File: config.mk
export PLATFORM = asap7
export DESIGN_NAME = axi_ram_loader
export DESIGN_NICKNAME = d
export VERILOG_FILES = /design/src/rtl/axi_ram_loader_pkg.sv /design/src/rtl/axi_ram_loader.sv
export SDC_FILE = /design/constraint.sdc
export NUM_CORES = 1
export LEC_CHECK = 0
export BUFFER_PORTS_ARGS = -buffer_cell BUFx2_ASAP7_75t_R
export CAP_MARGIN = 25
export CORE_MARGIN = 2
export CORE_UTILIZATION = 48
export CORNER = TC
export CTS_BUF_LIST = BUFx4_ASAP7_75t_R BUFx8_ASAP7_75t_R BUFx16f_ASAP7_75t_R
export DETAILED_ROUTE_END_ITERATION = 6
export PLACE_DENSITY = 0.78
export SLEW_MARGIN = 20
export SYNTH_ARGS = -nofsm -noshare
export SYNTH_HDL_FRONTEND = slang
export SYNTH_SLANG_ARGS = --single-unit
File: constraint.sdc
# times in ps, capacitances in fF
create_clock -name i_clk -period 750 [get_ports i_clk]
set_input_delay 37.5 -clock i_clk [delete_from_list [all_inputs] [get_ports i_clk]]
set_output_delay 37.5 -clock i_clk [all_outputs]
set_load 2 [all_outputs]
File: src/rtl/axi_ram_loader_pkg.sv
// Shared types and AXI constants for axi_ram_loader.
// With AXI_RAM_LOADER_VERIFY_EN defined, the read-back states are added to the state enum.
package axi_ram_loader_pkg;

`ifdef AXI_RAM_LOADER_VERIFY_EN
    typedef enum logic [2:0] {
        ST_IDLE,
        ST_ADDR,
        ST_RESP,
        ST_RD_ADDR,
        ST_RD_DATA
    } state_t;
`else
    typedef enum logic [1:0] {
        ST_IDLE,
        ST_ADDR,
        ST_RESP
    } state_t;
`endif

    localparam logic [7:0] AXI_LEN_SINGLE = 8'd0;
    localparam logic [2:0] AXI_SIZE_8B    = 3'd3;
    localparam logic [1:0] AXI_BURST_INCR = 2'b01;
    localparam logic [1:0] AXI_RESP_OKAY  = 2'b00;

    // Strobe mask for the lowest `lanes` byte lanes; lanes == 8 gives 8'hFF.
    function automatic logic [7:0] lane_strb(input logic [3:0] lanes);
        logic [15:0] mask;
        mask = (16'd1 << lanes) - 16'd1;
        return mask[7:0];
    endfunction

endpackage

File: src/rtl/axi_ram_loader.sv
// Packs a byte stream into 64-bit words and writes them to RAM over single-beat AXI writes.
// Optional read-back verification is enabled by defining AXI_RAM_LOADER_VERIFY_EN.
module axi_ram_loader
    import axi_ram_loader_pkg::*;
#(
    parameter logic [31:0] BASE_ADDR = 32'h0,
    parameter logic [31:0] MEM_SIZE  = 32'h10000,
    parameter int          ID_WIDTH  = 4
) (
    input  logic                i_clk,
    input  logic                i_rst,
    input  logic [7:0]          i_data,
    input  logic                i_valid,
    output logic                o_ready,
    input  logic                i_flush,
    output logic                o_busy,
    output logic                o_full,
    output logic                o_err,
    output logic [31:0]         o_words,
    output logic [ID_WIDTH-1:0] o_awid,
    output logic [31:0]         o_awaddr,
    output logic [7:0]          o_awlen,
    output logic [2:0]          o_awsize,
    output logic [1:0]          o_awburst,
    output logic                o_awvalid,
    input  logic                i_awready,
    output logic [63:0]         o_wdata,
    output logic [7:0]          o_wstrb,
    output logic                o_wlast,
    output logic                o_wvalid,
    input  logic                i_wready,
    input  logic [ID_WIDTH-1:0] i_bid,
    input  logic [1:0]          i_bresp,
    input  logic                i_bvalid,
    output logic                o_bready,
    output logic [ID_WIDTH-1:0] o_arid,
    output logic [31:0]         o_araddr,
    output logic [7:0]          o_arlen,
    output logic [2:0]          o_arsize,
    output logic [1:0]          o_arburst,
    output logic                o_arvalid,
    input  logic                i_arready,
    input  logic [ID_WIDTH-1:0] i_rid,
    input  logic [63:0]         i_rdata,
    input  logic [1:0]          i_rresp,
    input  logic                i_rlast,
    input  logic                i_rvalid,
    output logic                o_rready,
    output logic                o_mismatch
);

    localparam logic [31:0] END_ADDR = BASE_ADDR + MEM_SIZE;

    state_t      state_q, state_d;
    logic [3:0]  lane_q, lane_d;
    logic [31:0] addr_q, addr_d;
    logic [63:0] wdata_q, wdata_d;
    logic [7:0]  wstrb_q, wstrb_d;
    logic        aw_pend_q, aw_pend_d;
    logic        w_pend_q, w_pend_d;
    logic [31:0] words_q, words_d;
    logic        err_q, err_d;
    logic        full_q, full_d;

    logic        accept;
    logic [3:0]  lane_n;
    logic        commit;

    assign o_ready = (state_q == ST_IDLE) && (lane_q < 4'd8) && !full_q;
    assign accept  = i_valid && o_ready;
    assign lane_n  = lane_q + {3'b000, accept};

`ifdef AXI_RAM_LOADER_VERIFY_EN
    logic mismatch_q, mismatch_d;
    logic rd_diff;

    always_comb begin
        rd_diff = 1'b0;
        for (int n = 0; n < 8; n++) begin
            if (wstrb_q[n] && (i_rdata[8*n +: 8] != wdata_q[8*n +: 8])) begin
                rd_diff = 1'b1;
            end
        end
    end
`endif

    // NOTE: every variable gets a default before the case, so no path can infer a latch.
    always_comb begin
        state_d   = state_q;
        lane_d    = lane_q;
        addr_d    = addr_q;
        wdata_d   = wdata_q;
        wstrb_d   = wstrb_q;
        aw_pend_d = aw_pend_q;
        w_pend_d  = w_pend_q;
        words_d   = words_q;
        err_d     = err_q;
        full_d    = full_q;
        commit    = 1'b0;
`ifdef AXI_RAM_LOADER_VERIFY_EN
        mismatch_d = mismatch_q;
`endif
        unique case (state_q)
            ST_IDLE: begin
                if (accept) begin
                    wdata_d[{lane_q[2:0], 3'b000} +: 8] = i_data;
                    lane_d = lane_n;
                end
                // A flush in the same cycle as a byte includes that byte.
                if ((lane_n == 4'd8) || (i_flush && !full_q && (lane_n != 4'd0))) begin
                    state_d   = ST_ADDR;
                    wstrb_d   = lane_strb(lane_n);
                    aw_pend_d = 1'b1;
                    w_pend_d  = 1'b1;
                end
            end
            ST_ADDR: begin
                aw_pend_d = aw_pend_q && !i_awready;
                w_pend_d  = w_pend_q && !i_wready;
                if (!aw_pend_d && !w_pend_d) begin
                    state_d = ST_RESP;
                end
            end
            ST_RESP: begin
                if (i_bvalid) begin
                    words_d = words_q + 32'd1;
                    if (i_bresp != AXI_RESP_OKAY) begin
                        err_d = 1'b1;
                    end
`ifdef AXI_RAM_LOADER_VERIFY_EN
                    state_d = ST_RD_ADDR;
`else
                    commit = 1'b1;
`endif
                end
            end
`ifdef AXI_RAM_LOADER_VERIFY_EN
            ST_RD_ADDR: begin
                if (i_arready) begin
                    state_d = ST_RD_DATA;
                end
            end
            ST_RD_DATA: begin
                if (i_rvalid) begin
                    if (rd_diff || (i_rresp != AXI_RESP_OKAY)) begin
                        mismatch_d = 1'b1;
                    end
                    commit = 1'b1;
                end
            end
`endif
            default: state_d = ST_IDLE;
        endcase

        // Word fully retired: move to the next slot and start packing afresh.
        if (commit) begin
            state_d = ST_IDLE;
            addr_d  = addr_q + 32'd8;
            lane_d  = 4'd0;
            wdata_d = '0;
            wstrb_d = '0;
            full_d  = ((addr_q + 32'd8) == END_ADDR);
        end
    end

    // NOTE: state registers use non-blocking assignments so all flops update together.
    always_ff @(posedge i_clk) begin
        if (i_rst) begin
            state_q   <= ST_IDLE;
            lane_q    <= 4'd0;
            addr_q    <= BASE_ADDR;
            wdata_q   <= '0;
            wstrb_q   <= '0;
            aw_pend_q <= 1'b0;
            w_pend_q  <= 1'b0;
            words_q   <= '0;
            err_q     <= 1'b0;
            full_q    <= 1'b0;
        end else begin
            state_q   <= state_d;
            lane_q    <= lane_d;
            addr_q    <= addr_d;
            wdata_q   <= wdata_d;
            wstrb_q   <= wstrb_d;
            aw_pend_q <= aw_pend_d;
            w_pend_q  <= w_pend_d;
            words_q   <= words_d;
            err_q     <= err_d;
            full_q    <= full_d;
        end
    end

    assign o_busy    = (state_q != ST_IDLE);
    assign o_full    = full_q;
    assign o_err     = err_q;
    assign o_words   = words_q;

    assign o_awid    = '0;
    assign o_awaddr  = addr_q;
    assign o_awlen   = AXI_LEN_SINGLE;
    assign o_awsize  = AXI_SIZE_8B;
    assign o_awburst = AXI_BURST_INCR;
    assign o_awvalid = (state_q == ST_ADDR) && aw_pend_q;
    assign o_wdata   = wdata_q;
    assign o_wstrb   = wstrb_q;
    assign o_wlast   = 1'b1;
    assign o_wvalid  = (state_q == ST_ADDR) && w_pend_q;
    assign o_bready  = (state_q == ST_RESP);

    assign o_arid    = '0;
    assign o_araddr  = addr_q;
    assign o_arlen   = AXI_LEN_SINGLE;
    assign o_arsize  = AXI_SIZE_8B;
    assign o_arburst = AXI_BURST_INCR;

`ifdef AXI_RAM_LOADER_VERIFY_EN
    always_ff @(posedge i_clk) begin
        if (i_rst) begin
            mismatch_q <= 1'b0;
        end else begin
            mismatch_q <= mismatch_d;
        end
    end

    assign o_arvalid  = (state_q == ST_RD_ADDR);
    assign o_rready   = (state_q == ST_RD_DATA);
    assign o_mismatch = mismatch_q;

    logic unused_inputs;
    assign unused_inputs = ^{i_bid, i_rid, i_rlast};
`else
    assign o_arvalid  = 1'b0;
    assign o_rready   = 1'b1;
    assign o_mismatch = 1'b0;

    logic unused_inputs;
    assign unused_inputs = ^{i_bid, i_rid, i_rlast, i_rdata, i_rresp, i_rvalid, i_arready};
`endif

endmodule

==> results of run 1 <==
==> cell families (layout without fill, tap and decap cells) <==
family / count (synthesis) / count (layout) / synth area share (%)
other: 2 / 44 / 0.0853
and+or+nand+nor: 266 / 266 / 23.9
DFF: 143 / 143 / 40.7
AOI/OAI and AO/OA: 141 / 141 / 16.1
xor gates and xnor gates: 27 / 27 / 4.26
buffers and inverters: 268 / 395 / 14.9
==> layer usage <==
layer  vias up  wire, microns
M1        2966              -
M2        3918            828
M3         506           1100
M4         143            312
M5           0            122
M6           0              0
M7           -              0
==> flip-flops by register name (all words and copies together), names as in the netlist <==
signal,cells
aw_pend_q,1
lane_q,4
o_araddr,29
o_err,1
o_full,1
o_wdata,64
o_words,32
o_wstrb,8
state_q,2
w_pend_q,1
==> critical path, cell delays in order, from the launching register on <==
cell and delay, ps:
DFFHQNx1 75, INVx2 26, OR3x1 98, AND2x2 105, OA211x2 89
==> where the power goes <==
group	leakage, nW	total, mW	internal (mW)	switching (mW)
sequential	31.4	0.254	0.245	0.00916
combinational	80.6	0.0769	0.0334	0.0434
clock	11.6	0.310	0.193	0.117
total	124	0.641	0.471	0.170
==> final timing paths <==
check / startpoint / to / slack, ps / depth (start not counted)
setup / recovery: state_q[0]$_SDFFE_PP0P_ / o_wdata[16]$_SDFFE_PP0P_ / 317 / 4
hold / removal: i_rst / o_araddr[25]$_SDFFE_PP0P_ / 1 / 4
setup reg to reg: state_q[0]$_SDFFE_PP0P_ / o_wdata[16]$_SDFFE_PP0P_ / 317 / 4
hold reg to reg: o_wstrb[7]$_SDFFE_PP0P_ / o_wstrb[7]$_SDFFE_PP0P_ / 58 / 1
==> metrics by stage <==
stage / worst slack (ps) / instances / hold WS, ps
final: 317 / 1122 / 1.27
after global routing: 307 / 1122 / 1.33
after CTS: 335 / 1122 / 0.0219
after detailed placement: 341 / 1060 / 58.3
after global placement: 340 / 1060 / 58.5
after floorplan: 406 / 889 / 53.6
==> placed cells by master, fill, tap and decap left out, types with 4 or more instances in the layout <==
master        count
BUFx2           215
NOR2x1           13
CKINVDCx6p67      4
XNOR2x2          24
INVx1           146
OR2x2            20
OAI21x1          22
AND3x1           37
AO21x1           12
OR5x1            12
OA211x2          77
BUFx16f          19
OR3x1            39
NAND2x1          86
AOI211x1          7
OA21x2            8
TIELOx1          36
AOI21x1           4
AND2x2           26
AO32x1            6
DFFHQNx1        143
OR4x1            22
TIEHIx1           8
==> final cells by class <==
type / count / area, sq um / share of cell area [%]
Clock buffer: 21 / 6.37 / 5.16
Timing Repair Buffer: 215 / 15.7 / 12.7
Tie cell: 44 / 1.92 / 1.56
Inverter: 148 / 6.50 / 5.27
Clock inverter: 11 / 2.71 / 2.20
Tap cell: 106 / 3.09 / 2.50
Multi-Input combinational cell: 434 / 45.5 / 36.8
Sequential cell: 143 / 41.7 / 33.8
==> flow_summary.toml, run 1 <==
[status]
status = "complete, no violations"

[die]
ios = 307
dieWidth_microns = 18.6
die-area_sq_um = 347
die_y_microns = 18.6
rows = 53
start_util_pct = 49.3
core_sq_um = 208

[yosys]
yosysWarnings = 1
synthDistinctLibCells = 33
synth_top_area_share_pct = 40.7
syn_inst = 847
synth_area_leaders = "DFFHQNx1 (41%), OA211x2 (8.8%), BUFx2 (8.2%), NAND2x1 (7.3%), INVx1 (6.3%)"
synth_commonest_cells = "INVx1 (147), DFFHQNx1 (143), BUFx2 (115), NAND2x1 (86), OA211x2 (77)"
ys.flop_type = "DFFHQNx1"
synth-seq-cells = 143
yosys.area.top_type = "DFFHQNx1"
synth_area_sq_um = 103
yosysSeqAreaShare_pct = 40.7
postSynth.asyncResetShare_pct = 0
yosysMostFrequentCell = "INVx1"
avgSynthCellArea_sq_um = 0.121

[grt]
use_m2_pct = 16.9
gr-total-overflow = 0
grt_pass1_vias = 6852
gr-usage-all-layers_pct = 8.01
grt_start_max_net_pins = 73
m3_usage_pct = 15.5
grt_pass1_wl_microns = 3600
top_usage_layer = "M2"
use_m4_pct = 4.41

[placed_design]
gp_congestion = 0.561
placed_cell_area_sq_um = 112
post-dp-hpwl_microns = 1740
io_buffers = 185

[cts]
cts_max_level = 4
post_cts.resized_instances = 0
clkSinkCount = 143
cts-root-buf = "BUFx4"
ctsHoldBuffers = 30
cts_setup_buffers = 0
path_clk_slew_ps = 15
numCtsBuffers = 17
cts_tree = "done"
clk_path_buf_depth = 2
clk_latency_ps = 107

[layout]
n_antenna_cell = 0
layout.nets = 1097
utilization_pct = 59.4
area_delta_synth_final_pct = 20.4
drive_above_1_share_pct = 40.1
n_fill_cell = 1077
design_area_sq_um = 123

[setup_path]
arrival_ps = 528
cp-end-kind = "flop"
critPathLaunchType = "flop"
required_ps = 845
path_max_fanout = 72
crit_type = "reg2reg"

[timing]
slew_viol_final = 0
hold_viol = 0
fin_skew_ps = 7.44
setup_viol = 0
relSlewSlack_pct = 29.9
setup_tns_ps = 0
rsz0062_at_grt = "no"
fmax_mhz = 2310
min_period_ps = 433
tightestPinTransition_ps = 224
period_share_pct = 57.8

[routing]
vias_per_cell = 6.71
drtIter0Drc = 234
routed_wl_microns = 2360
drc = 0
routedWlPerCell_microns = 2.11
drt_pass1_iterations = 4
vias = 7533
ant_nets = 0

[min_path]
hp-class = "in2reg"

[power_and_ir_drop]
leakagePower_nw = 124
power.density_mw_per_mm2 = 5190
power_mw = 0.641
vdd_drop_max_v = 0.00236

[run]
maxCapViolations = 0
No activity file was read; power rests on OpenSTA's default activity.
==> run 2, diff against run 1 <==
Clock period 750 ps to 450 ps, I/O delays scaled along.
==> run 2 against run 1 <==
Clock power rose by 65%; utilization rose by 0.83 points; worst hold slack improved by 1.4 ps; total power rose by 67%; count of clock-buffer cells in the layout did not move; largest cell class unchanged; largest power group unchanged; first-iteration DRC count fell by 1.7%; sequential power rose by 67%; critical path depth rose by 1; worst setup slack got worse by 270 ps; non-clock buffer count rose by 27; highest routed layer unchanged; wire length rose by 2.7%; register-to-register slack got worse by 270 ps.
==> flow_summary.toml, run 2 (synthesis results as in run 1) <==
[status]
status = "complete, no violations"

[timing]
rsz0062_at_grt = "no"
setup_viol = 0
fmax_mhz = 2470
worst_slack_ps = 45.5
setup_tns_ps = 0
tightestPinTransition_ps = 238
slew_viol_final = 0
relSlewSlack_pct = 25.6
min_period_ps = 404
fin_skew_ps = 7.46
hold_viol = 0
period_share_pct = 89.9

[grt]
grt_start_max_net_pins = 73
m3_usage_pct = 16.6
grt_pass1_wl_microns = 3750
use_m4_pct = 4.26
gr-total-overflow = 0
grt_pass1_vias = 7078
top_usage_layer = "M2"
use_m2_pct = 17.3
gr-usage-all-layers_pct = 8.31

[die]
dieWidth_microns = 18.6
die-area_sq_um = 347
start_util_pct = 49.3
core_sq_um = 208
ios = 307
die_y_microns = 18.6
rows = 53

[routing]
vias = 7800
routed_wl_microns = 2430
vias_per_cell = 6.79
drc = 0
drtIter0Drc = 230
routedWlPerCell_microns = 2.11
ant_nets = 0
drt_pass1_iterations = 4

[cts]
cts_max_level = 4
clk_path_buf_depth = 2
clk_latency_ps = 107
post_cts.resized_instances = 0
clkSinkCount = 143
cts-root-buf = "BUFx4"
path_clk_slew_ps = 15
numCtsBuffers = 17
cts_tree = "done"
cts_setup_buffers = 0

[setup_path]
cp-end-kind = "flop"
crit_path_cell_trace = "INVx2 > OR3x1 > AND2x2 > OA211x2 > BUFx2"
r2r_slack_ps = 46
arrival_ps = 505
path_depth = 5
path_max_fanout = 72
required_ps = 551
endpoint = "o_wdata[31]$_SDFFE_PP0P_"
worst-path-buf-inv = 2
cpPeakStageDelay_ps = 91
critPathLaunchType = "flop"
critPathSlowestCell = "OA211x2"
startpoint = "state_q[0]$_SDFFE_PP0P_"
crit_type = "reg2reg"
reg2reg_to = "o_wdata[31]$_SDFFE_PP0P_"
reg2reg_depth = 5
r2r_start = "state_q[0]$_SDFFE_PP0P_"
cp_top_family = "simple AND/OR/NAND/NOR gates"

[layout]
largest_register_ffs = 64
utilization_pct = 60.2
area_delta_synth_final_pct = 22.0
design_area_sq_um = 125
mostFrequentLayoutCell = "BUFx2"
layout.nets = 1124
final_cell_mix = "BUFx2 (237), INVx1 (146), DFFHQNx1 (143)"
drive_above_1_share_pct = 41.6
n_antenna_cell = 0

[min_path]
hp-class = "in2reg"

[run]
maxCapViolations = 0

[power_and_ir_drop]
power.density_mw_per_mm2 = 8530
vdd_drop_max_v = 0.00331
leakagePower_nw = 126

[placed_design]
gp_congestion = 0.562
post-dp-hpwl_microns = 1770
dp_slack_ps = 69.5
placed_cell_area_sq_um = 113
io_buffers = 185
run 2: changes by cell type in the layout (fill, tap and decap cells not counted), sizes merged:
| cell | before | now |
|---|---|---|
| BUF | 236 | 263 |
| CKINVDC | 7 | 6 |
| INV | 152 | 153 |
run 2: what timing repair did:
| action | CTS | global route |
|---|---|---|
| endpoints found under the setup margin | 0 | 0 |
| endpoints found under the hold margin | 76 | 0 |
| hold buffers | 52 | 0 |
run 2: worst min-delay path by stage:
stage | from | endpoint | slack (ps) | cells after the start
floorplan | i_wready | w_pend_q$_SDFFE_PP0P_ | 39 | 2
global placement | i_wready | w_pend_q$_SDFFE_PP0P_ | 57 | 3
detailed placement | i_wready | w_pend_q$_SDFFE_PP0P_ | 57 | 3
CTS | i_wready | state_q[1]$_SDFFE_PP0P_ | 0.1 | 6
global route | i_wready | state_q[1]$_SDFFE_PP0P_ | 1 | 6
finish | i_wready | state_q[1]$_SDFFE_PP0P_ | 3 | 6
run 2: power breakdown:
group | switching, mW | internal, mW
Sequential | 0.0156 | 0.408
Clock | 0.195 | 0.317
Combinational | 0.0743 | 0.0584
run 2: tightest hold or removal path, delay by kind of cell:
family | cells | cell delay, ps
AOI/OAI and AO/OA | 2 | 36
buffers and inverters | 3 | 53
and+or+nand+nor | 1 | 10
run 2: per-layer routing:
metal  share of wire (%)  routed length [microns]  vias up
M6                     0                        0        0
M3                    47                     1150      563
M2                    36                      865     4070
M1                     -                        -     3018
M5                   4.7                      114        0
M7                     0                        0        -
M4                    12                      297      149
run 2: through the flow:
step	hold slack, ps	std cells	total power, mW
after floorplan	38.6	889	0.535
after global placement	57.0	1065	0.557
after detailed placement	57.4	1065	0.558
after CTS	0.115	1149	1.07
after global routing	1.38	1149	1.09
final	2.65	1149	1.07
run 2: layout make-up:
cell class / instances / area (sq um)
clock inverter: 11 / 2.48
inverter: 148 / 6.50
sequential: 143 / 41.7
fill: 1062 / 82.7
multi-input combinational: 434 / 45.5
clock buffer: 21 / 6.30
tie: 44 / 1.92
tap: 106 / 3.09
timing repair buffer: 242 / 17.7
